`config.mk`:
```
export PLATFORM = ihp-sg13g2
export DESIGN_NAME = arashi_wrr_arbiter
export DESIGN_NICKNAME = d
export VERILOG_FILES = /design/src/rtl/arashi_wrr_arbiter.sv
export SDC_FILE = /design/constraint.sdc
export NUM_CORES = 1
export LEC_CHECK = 0
export ABC_AREA = 1
export CAP_MARGIN = 5
export CORE_UTILIZATION = 25
export DETAILED_ROUTE_END_ITERATION = 10
export DONT_BUFFER_PORTS = 1
export SETUP_SLACK_MARGIN = 0.05
export SYNTH_ARGS = -nofsm -noshare
export SYNTH_HDL_FRONTEND = slang
export SYNTH_SLANG_ARGS = --single-unit
export TNS_END_PERCENT = 100
```
`constraint.sdc`:
```
create_clock -name clk -period 1.6 [get_ports clk]
set_input_delay 0.16 -clock clk [delete_from_list [all_inputs] [get_ports clk]]
set_output_delay 0.16 -clock clk [all_outputs]
set_load 0.05 [all_outputs]
```
`src/rtl/arashi_wrr_arbiter.sv`:
```
// Weighted round-robin arbiter: grants one thread at a time for up to weight[i] beats.
// Optional macro ARASHI_ARB_LOCK_EN adds a 'lock' input that pins the current grant.
module arashi_wrr_arbiter #(
  parameter  int THREAD_NUM_WIDTH = 2,
  parameter  int WEIGHT_WIDTH     = 4,
  localparam int THREAD_NUM       = 1 << THREAD_NUM_WIDTH
) (
  input  logic                               clk,
  input  logic                               rstn,
  input  logic [THREAD_NUM-1:0]              avail,
  input  logic [THREAD_NUM*WEIGHT_WIDTH-1:0] weight,
`ifdef ARASHI_ARB_LOCK_EN
  input  logic                               lock,
`endif
  output logic                               gnt_valid,
  input  logic                               gnt_ready,
  output logic [THREAD_NUM_WIDTH-1:0]        gnt_id,
  output logic                               gnt_last
);

  // state | meaning
  // IDLE  | no grant offered, searching avail every cycle
  // GRANT | gnt_id offered, credit beats left in its quota
  typedef enum logic {IDLE, GRANT} state_t;

  localparam logic [WEIGHT_WIDTH-1:0] CREDIT_ONE = WEIGHT_WIDTH'(1);

  state_t                      state;
  logic [WEIGHT_WIDTH-1:0]     credit;
  logic [THREAD_NUM_WIDTH-1:0] ptr;

  logic [THREAD_NUM_WIDTH-1:0] search_base;
  logic [THREAD_NUM_WIDTH-1:0] search_idx;
  logic [THREAD_NUM_WIDTH-1:0] win_id;
  logic                        win_found;
  logic [WEIGHT_WIDTH-1:0]     win_weight;
  logic [WEIGHT_WIDTH-1:0]     win_credit;
  logic                        lock_hold;
  logic                        accept;

`ifdef ARASHI_ARB_LOCK_EN
  assign lock_hold = lock;
`else
  assign lock_hold = 1'b0;
`endif

  // In IDLE the search starts after ptr; at quota end it starts after the current grant.
  assign search_base = gnt_valid ? gnt_id : ptr;
  assign accept      = gnt_valid & gnt_ready;

  // Walk offsets from farthest to nearest so the nearest set bit is the one kept;
  // offset THREAD_NUM wraps to the base itself, letting a lone requester be re-granted.
  always_comb begin
    win_found  = 1'b0;
    win_id     = '0;
    search_idx = '0;
    for (int i = THREAD_NUM; i >= 1; i--) begin
      search_idx = search_base + THREAD_NUM_WIDTH'(i);
      if (avail[search_idx]) begin
        win_found = 1'b1;
        win_id    = search_idx;
      end
    end
  end

  assign win_weight = weight[win_id*WEIGHT_WIDTH +: WEIGHT_WIDTH];
  assign win_credit = (win_weight == '0) ? CREDIT_ONE : win_weight;

  always_ff @(posedge clk) begin
    if (!rstn) begin
      state     <= IDLE;
      gnt_valid <= 1'b0;
      gnt_id    <= '0;
      gnt_last  <= 1'b0;
      credit    <= '0;
      ptr       <= '1;
    end else begin
      case (state)
        IDLE: begin
          if (win_found) begin
            state     <= GRANT;
            gnt_valid <= 1'b1;
            gnt_id    <= win_id;
            credit    <= win_credit;
            gnt_last  <= (win_credit == CREDIT_ONE);
          end
        end
        GRANT: begin
          if (accept && !lock_hold) begin
            if ((credit > CREDIT_ONE) && avail[gnt_id]) begin
              credit   <= credit - CREDIT_ONE;
              gnt_last <= ((credit - CREDIT_ONE) == CREDIT_ONE);
            end else begin
              ptr <= gnt_id;
              if (win_found) begin
                gnt_id   <= win_id;
                credit   <= win_credit;
                gnt_last <= (win_credit == CREDIT_ONE);
              end else begin
                state     <= IDLE;
                gnt_valid <= 1'b0;
                gnt_last  <= 1'b0;
                credit    <= '0;
              end
            end
          end
        end
        default: begin
          state     <= IDLE;
          gnt_valid <= 1'b0;
          gnt_last  <= 1'b0;
        end
      endcase
    end
  end

endmodule

```
`ihp-sg13g2_excerpts/config.mk`:
```
# From ihp-sg13g2/config.mk (excerpt)
# A value set with ?= is a default, which the design's own settings replace.
export DONT_USE_CELLS += \
sg13g2_lgcp_1 \
sg13g2_sighold \
sg13g2_slgcp_1 \
sg13g2_dfrbp_2
export MIN_ROUTING_LAYER    ?= Metal2
export MAX_ROUTING_LAYER    ?= Metal5
```
`ihp-sg13g2_excerpts/tech.lef`:
```
# From ihp-sg13g2/lef/sg13g2_tech.lef (excerpt)
LAYER Metal1
  TYPE ROUTING ;
  DIRECTION HORIZONTAL ;
  PITCH 0.42 ;
  WIDTH 0.16 ;
END Metal1
LAYER Metal2
  TYPE ROUTING ;
  DIRECTION VERTICAL ;
  PITCH 0.48 ;
  WIDTH 0.20 ;
END Metal2
LAYER Metal3
  TYPE ROUTING ;
  DIRECTION HORIZONTAL ;
  PITCH 0.42 ;
  WIDTH 0.20 ;
END Metal3
LAYER Metal4
  TYPE ROUTING ;
  DIRECTION VERTICAL ;
  PITCH 0.48 ;
  WIDTH 0.20 ;
END Metal4
LAYER Metal5
  TYPE ROUTING ;
  DIRECTION HORIZONTAL ;
  PITCH 0.42 ;
  WIDTH 0.20 ;
END Metal5
# From ihp-sg13g2/lef/sg13g2_stdcell.lef (excerpt)
SITE CoreSite
  CLASS CORE ;
  SIZE 0.48 BY 3.78 ;
END CoreSite
```
`ihp-sg13g2_excerpts/setRC.tcl`:
```
# From ihp-sg13g2/setRC.tcl (excerpt)
# Resistance in kohm and capacitance in pF, per um of wire. Final timing uses extracted values instead.
set_layer_rc -layer Metal2 -resistance 2.53519E-03 -capacitance 1.69121E-04
set_layer_rc -layer Metal3 -resistance 1.54329E-03 -capacitance 1.82832E-04
set_layer_rc -layer Metal4 -resistance 6.31424E-04 -capacitance 1.66454E-04
set_layer_rc -layer Metal5 -resistance 6.84051E-04 -capacitance 8.57431E-05
set_wire_rc -signal -resistance 2.07259E-03 -capacitance 1.73072E-04
set_wire_rc -clock -resistance 2.48603E-03 -capacitance 1.44812E-04
```
`ihp-sg13g2_excerpts/cells.lib`:
```
/* Parts of the Liberty data used for synthesis and timing (excerpt, values as in the source). It
   holds, for a selection of cell families, the type with the most instances after synthesis. Some
   cells of the worst setup path after synthesis are included. Delay tables are given for some arcs
   of that path. Other cells, attributes and tables are omitted. */
/* ihp-sg13g2/lib/sg13g2_stdcell_typ_1p20V_25C.lib */
library (sg13g2_stdcell_typ_1p20V_25C) {
  delay_model : table_lookup;
  capacitive_load_unit (1,pf);
  leakage_power_unit : "1pW";
  time_unit : "1ns";
  voltage_unit : "1V";
  nom_temperature : 25;
  nom_voltage : 1.2;
  operating_conditions (sg13g2_stdcell_typ_1p20V_25C) {
    process : 1;
    temperature : 25;
    voltage : 1.2;
  }
  lu_table_template (TIMING_DELAY_7x7ds1) {
    variable_1 : input_net_transition;
    variable_2 : total_output_net_capacitance;
  }
  cell (sg13g2_inv_1) {
    area : 5.4432;
    cell_leakage_power : 63.0032;
    pin (Y) {
      direction : "output";
      function : "!(A)";
    }
    pin (A) {
      direction : "input";
      capacitance : 0.00286745;
    }
  }
  cell (sg13g2_inv_4) {
    area : 10.8864;
    pin (Y) {
      direction : "output";
      function : "!(A)";
      timing () {
        related_pin : "A";
        timing_sense : negative_unate;
        timing_type : combinational;
        cell_fall (TIMING_DELAY_7x7ds1) {
          index_1 ("0.0186, 0.0966, 0.174, 0.3294, 0.6408, 1.263, 2.5074");
          index_2 ("0.001, 0.0936, 0.156, 0.2592, 0.432, 0.72, 1.2");
          values ( \
            "0.0162646, 0.0721143, 0.106943, 0.164463, 0.260761, 0.421334, 0.688736", \
            "0.0319803, 0.117677, 0.155566, 0.214491, 0.310953, 0.471342, 0.73874", \
            "0.0399339, 0.151627, 0.196367, 0.260684, 0.359729, 0.520436, 0.787565", \
            "0.0498548, 0.202455, 0.260076, 0.338028, 0.4494, 0.616963, 0.884761", \
            "0.0632911, 0.277363, 0.355427, 0.458509, 0.59727, 0.791468, 1.07765", \
            "0.0809626, 0.381209, 0.492814, 0.63427, 0.822692, 1.06998, 1.41155", \
            "0.10351, 0.516585, 0.67809, 0.883321, 1.14304, 1.48649, 1.93155" \
          );
        }
      }
    }
    pin (A) {
      direction : "input";
      capacitance : 0.0112211;
    }
  }
  cell (sg13g2_nand2_1) {
    area : 7.2576;
    cell_leakage_power : 81.2456;
    pin (Y) {
      direction : "output";
      function : "!(A*B)";
    }
    pin (A) {
      direction : "input";
      capacitance : 0.00288593;
    }
    pin (B) {
      direction : "input";
      capacitance : 0.00297812;
    }
  }
  cell (sg13g2_nand2_2) {
    area : 10.8864;
    pin (Y) {
      direction : "output";
      function : "!(A*B)";
      timing () {
        related_pin : "A";
        timing_sense : negative_unate;
        timing_type : combinational;
        cell_fall (TIMING_DELAY_7x7ds1) {
          index_1 ("0.0186, 0.0966, 0.174, 0.3294, 0.6408, 1.263, 2.5074");
          index_2 ("0.001, 0.0468, 0.078, 0.1296, 0.216, 0.36, 0.6");
          values ( \
            "0.027759, 0.128487, 0.194985, 0.3049, 0.488909, 0.795165, 1.30555", \
            "0.0486642, 0.169885, 0.237191, 0.347275, 0.531201, 0.837848, 1.34838", \
            "0.0604594, 0.205843, 0.277278, 0.388975, 0.572965, 0.879277, 1.39052", \
            "0.0763355, 0.262417, 0.345925, 0.467489, 0.655471, 0.962134, 1.4726", \
            "0.099341, 0.346731, 0.452737, 0.598365, 0.809961, 1.12933, 1.64114", \
            "0.131764, 0.467953, 0.607116, 0.796369, 1.05556, 1.42464, 1.97195", \
            "0.178595, 0.631576, 0.82412, 1.07624, 1.41814, 1.88283, 2.53313" \
          );
        }
      }
    }
    pin (A) {
      direction : "input";
      capacitance : 0.00559162;
    }
    pin (B) {
      direction : "input";
      capacitance : 0.00571313;
    }
  }
  cell (sg13g2_o21ai_1) {
    area : 9.072;
    cell_leakage_power : 126.64;
    pin (Y) {
      direction : "output";
      function : "!((A1+A2)*B1)";
    }
    pin (A1) {
      direction : "input";
      capacitance : 0.00337155;
    }
    pin (A2) {
      direction : "input";
      capacitance : 0.0033406;
    }
    pin (B1) {
      direction : "input";
      capacitance : 0.00320963;
    }
  }
}
```
* The excerpt's cells in the synthesized netlist
** Cells by type
- nand2_1 :: count 42, total area 304.8 sq um
- inv_1 :: count 27, total area 147.0 sq um
- o21ai_1 :: count 18, total area 163.3 sq um
- nand2_2 :: count 11, total area 119.8 sq um
- inv_4 :: count 1, total area 10.9 sq um
- types not in the excerpt (13) :: count 84, total area 1212.0 sq um
- all cells :: count 183, total area 1957.7 sq um

* Cell delays on the worst setup path before layout
No wires, ideal clock.
** Start of the path
- Path kind :: register -> register
- Launch clock arrival :: 0.0000 ns
** Arcs
- dfrbpq_1 :: pins CLK->Q, transitions rise->rise, input transition 0.0000 ns, fanout 6, load capacitance 0.0764 pF, cell delay 0.3598 ns
- inv_4 :: pins A->Y, transitions rise->fall, input transition 0.3155 ns, fanout 7, load capacitance 0.0234 pF, cell delay 0.0850 ns
- nand2_2 :: pins A->Y, transitions fall->rise, input transition 0.0663 ns, fanout 5, load capacitance 0.0174 pF, cell delay 0.0607 ns
- nand2_2 :: pins A->Y, transitions rise->fall, input transition 0.0531 ns, fanout 10, load capacitance 0.0339 pF, cell delay 0.1159 ns
- xnor2_1 :: pins A->Y, transitions fall->fall, input transition 0.1134 ns, fanout 3, load capacitance 0.0115 pF, cell delay 0.1571 ns
- nor2_2 :: pins B->Y, transitions fall->rise, input transition 0.0924 ns, fanout 1, load capacitance 0.0058 pF, cell delay 0.0677 ns
- nor2_2 :: pins B->Y, transitions rise->fall, input transition 0.0550 ns, fanout 3, load capacitance 0.0086 pF, cell delay 0.0414 ns
- nand2_1 :: pins A->Y, transitions fall->rise, input transition 0.0326 ns, fanout 2, load capacitance 0.0058 pF, cell delay 0.0412 ns
- nand3_1 :: pins A->Y, transitions rise->fall, input transition 0.0420 ns, fanout 4, load capacitance 0.0140 pF, cell delay 0.1328 ns
- nand2_2 :: pins A->Y, transitions fall->rise, input transition 0.1399 ns, fanout 8, load capacitance 0.0241 pF, cell delay 0.0966 ns
- nand2b_1 :: pins B->Y, transitions rise->fall, input transition 0.0823 ns, fanout 1, load capacitance 0.0028 pF, cell delay 0.0655 ns
- nand3_1 :: pins A->Y, transitions fall->rise, input transition 0.0381 ns, fanout 1, load capacitance 0.0060 pF, cell delay 0.0467 ns
- nand2_2 :: pins B->Y, transitions rise->fall, input transition 0.0631 ns, fanout 2, load capacitance 0.0087 pF, cell delay 0.0651 ns
- nor2_2 :: pins A->Y, transitions fall->rise, input transition 0.0439 ns, fanout 1, load capacitance 0.0057 pF, cell delay 0.0614 ns
- nand2_2 :: pins A->Y, transitions rise->fall, input transition 0.0458 ns, fanout 2, load capacitance 0.0117 pF, cell delay 0.0603 ns
- a21oi_2 :: pins A1->Y, transitions fall->rise, input transition 0.0512 ns, fanout 1, load capacitance 0.0014 pF, cell delay 0.0542 ns
** End of the path
- Arrival :: 1.5115 ns
- Data required time :: 1.4772 ns
- Path slack :: -0.0344 ns

==> reports/qor.txt <==
Outcome: finished clean
Die area: 15,250 µm²
Average size of a mapped cell: 10.70 µm²
Largest net degree at the start of global routing: 9
Row count: 23
Clock Tree Buf Depth: 2
Core area: 7637 µm²
Fmax: 0.6344 GHz
DP HPWL: 3.463 mm
Initial core utilization: 25.64%
Metal4 wire length: 142 µm
Most common cell after layout, fill and taps aside: nand2_2
Area leader, netlist: dfrbpq_1
Die height: 123.5 µm
Worst slew margin: 89.65%
Synth unique cells: 18
Top FF cell, synth: dfrbpq_1
Final Max Tran Viols: 0
RSZ-0062 raised after global routing: yes
Starting DRT DRC Count: 48
Post-Synthesis Cells: 183
Clock skew: 0.003903 ns
Synth area leaders: dfrbpq_1, nand2_1, nand3_1
Skew-Pair Late Insertion Delay: 0.17 ns
CP required: 1.65 ns
Sequential area share after synthesis: 27.53%
First-pass GRT wire length: 6.350 mm
GRT overflow: 0
WS Path Type: flop to flop
Pleak: 335.9 nW
Total global-route track usage: 3.611%
Worst-path maximum fanout: 8
Layout Area Growth over Synthesis: 17.15%
Tapcells: 0
Vias: 1,155
Initial antenna violation count: 0
Most frequent cells in the layout: nand2_2, inv_1, nand2_1, nand3_1
Cts hold-fix bufs: 0
Die Wd: 123.5 µm
Share of the synthesized area in the top cell type: 27.53%
Final hold vios: 0
Register Area: 542.5 µm²
# DRC: 0
Fill count: 558
Crit end category: flop
Post-synthesis register bit count: 11
Setup TNS: 0 ns
Worst-path clk slew: 0.05 ns
CTS tree: built
Slew @ Worst Pin: 0.2596 ns
Vias in the first global route: 1,115
Placed Area: 2114 µm²
Metal3 routed WL: 1.901 mm
Final instance area: 2293 µm²
Syn. warnings: 1
Final nets: 240
TritonCTS buffer count: 3
Post-route ant nets: 0
Post-Syn Area: 1958 µm²
Vias per cell: 5.347
Routed wire length: 4.261 mm
Top routing layer in use: Metal4
# port buffers: 0
Worst EP arrival: 1.63 ns
Minimum clock period: 1.576 ns
Share of layout cells above drive strength 1: 20.83%
Metal2 WL: 2.217 mm
Startpoint types: flop
Placer congestion estimate: 0.5073
CTS Root Cell: buf_4
Area of the multi-input gates: 1321 µm²
Max IR drop VDD: 3600 µV
Ports: 27
Worst Hold Class: input port to flop
DRT Pass-1 Iters: 4
Clock sinks: 11
Diode count: 0
Final setup violation count: 0
Drt wl/cell: 19.73 µm
H-tree depth: 1
PwrDens: 467.2 nW/µm²
Fin crit share: 98.53%
Max-cap violations: 0
Pins over their fanout limit: 0
Power Total: 1.072 mW
## where the power goes
part | switching, mW | internal, mW
Sequential | 0.0350 | 0.422
Combinational | 0.308 | 0.173
Clock | 0.0625 | 0.0709
## final cells by class
| class | count | share of cell area (%) |
|---|---|---|
| multi-input cells | 143 | 57.60 |
| tie cells | 11 | 3.481 |
| inverters | 28 | 7.041 |
| repair buffers | 19 | 6.092 |
| flip-flops and latches | 11 | 23.66 |
| clock inverters | 1 | 0.2373 |
| clock buffers | 3 | 1.899 |
## metrics by stage
| stage | setup slack (ns) | instances | hold slack [ns] | util [%] |
|---|---|---|---|---|
| after floorplan | 0.08169 | 193 | 0.2471 | - |
| after global placement | 0.07388 | 204 | 0.2569 | 27.68 |
| after detailed placement | 0.04245 | 204 | 0.2574 | 27.68 |
| after CTS | 0.06214 | 210 | 0.06746 | 28.56 |
| after global routing | -0.1249 | 216 | 0.07198 | 30.03 |
| final | 0.02359 | 216 | 0.07112 | 30.03 |
## synthesized netlist by cell type (4+ instances only)
master    instances
nand2_1          42
nor2_2            4
nor2_1           14
nand2_2          11
inv_1            27
a21oi_1          14
nand3_1          21
nand2b_1          7
dfrbpq_1         11
nor2b_1           4
o21ai_1          18
## critical path: stages, from the launching register on
cell,delay (ns)
dfrbpq_2,0.23
inv_4,0.04
nand2_2,0.04
nand2_2,0.13
buf_2,0.12
nand2_1,0.03
nand2_1,0.06
nand2_1,0.06
nand2_2,0.05
nand2_2,0.04
nand3_1,0.11
nand2_2,0.13
nand2b_1,0.08
nand3_1,0.05
nand2_2,0.07
nor2b_2,0.06
nand2_2,0.07
a21oi_2,0.08
## kinds of logic (layout without fill, tap and decap cells)
kind of cell / Yosys count / count (layout) / synth area share [%]
flops: 11 / 11 / 27.53
other cells: 1 / 11 / 0.3707
xor+xnor: 3 / 3 / 2.224
buf+inv: 28 / 51 / 8.063
compound gates: 34 / 34 / 16.31
simple gates: 106 / 106 / 45.51
## sequential cells by signal, summed over array words and instances (netlist names)
register   count
ptr            2
gnt_valid      1
credit         4
gnt_id         2
gnt_last       1
state          1
## routing by layer
| metal | track usage [%] | up-vias |
|---|---|---|
| Metal1 | - | 648 |
| Metal2 | 8.609 | 486 |
| Metal3 | 6.129 | 21 |
| Metal4 | 0 | 0 |
| Metal5 | 0 | - |
## worst paths after layout
check                           cells past startpoint                endpoint                   start  slack (ns)
worst max-delay path                               17  credit[0]$_SDFFE_PN0P_  gnt_valid$_SDFFE_PN0P_        0.02
worst min-delay path                                2  gnt_id[1]$_SDFFE_PN0P_                    rstn        0.07
worst min register to register                      2  credit[3]$_SDFFE_PN0P_  credit[3]$_SDFFE_PN0P_        0.31
worst max register to register                     17  credit[0]$_SDFFE_PN0P_  gnt_valid$_SDFFE_PN0P_        0.02
## repair_timing
item,CTS,global route
hold endpoints to repair,0,0
gates resized for setup,1,20
pin swaps,1,11
setup endpoints to repair,5,6
setup buffers,2,6
No activity file was read; power rests on OpenSTA's default activity.
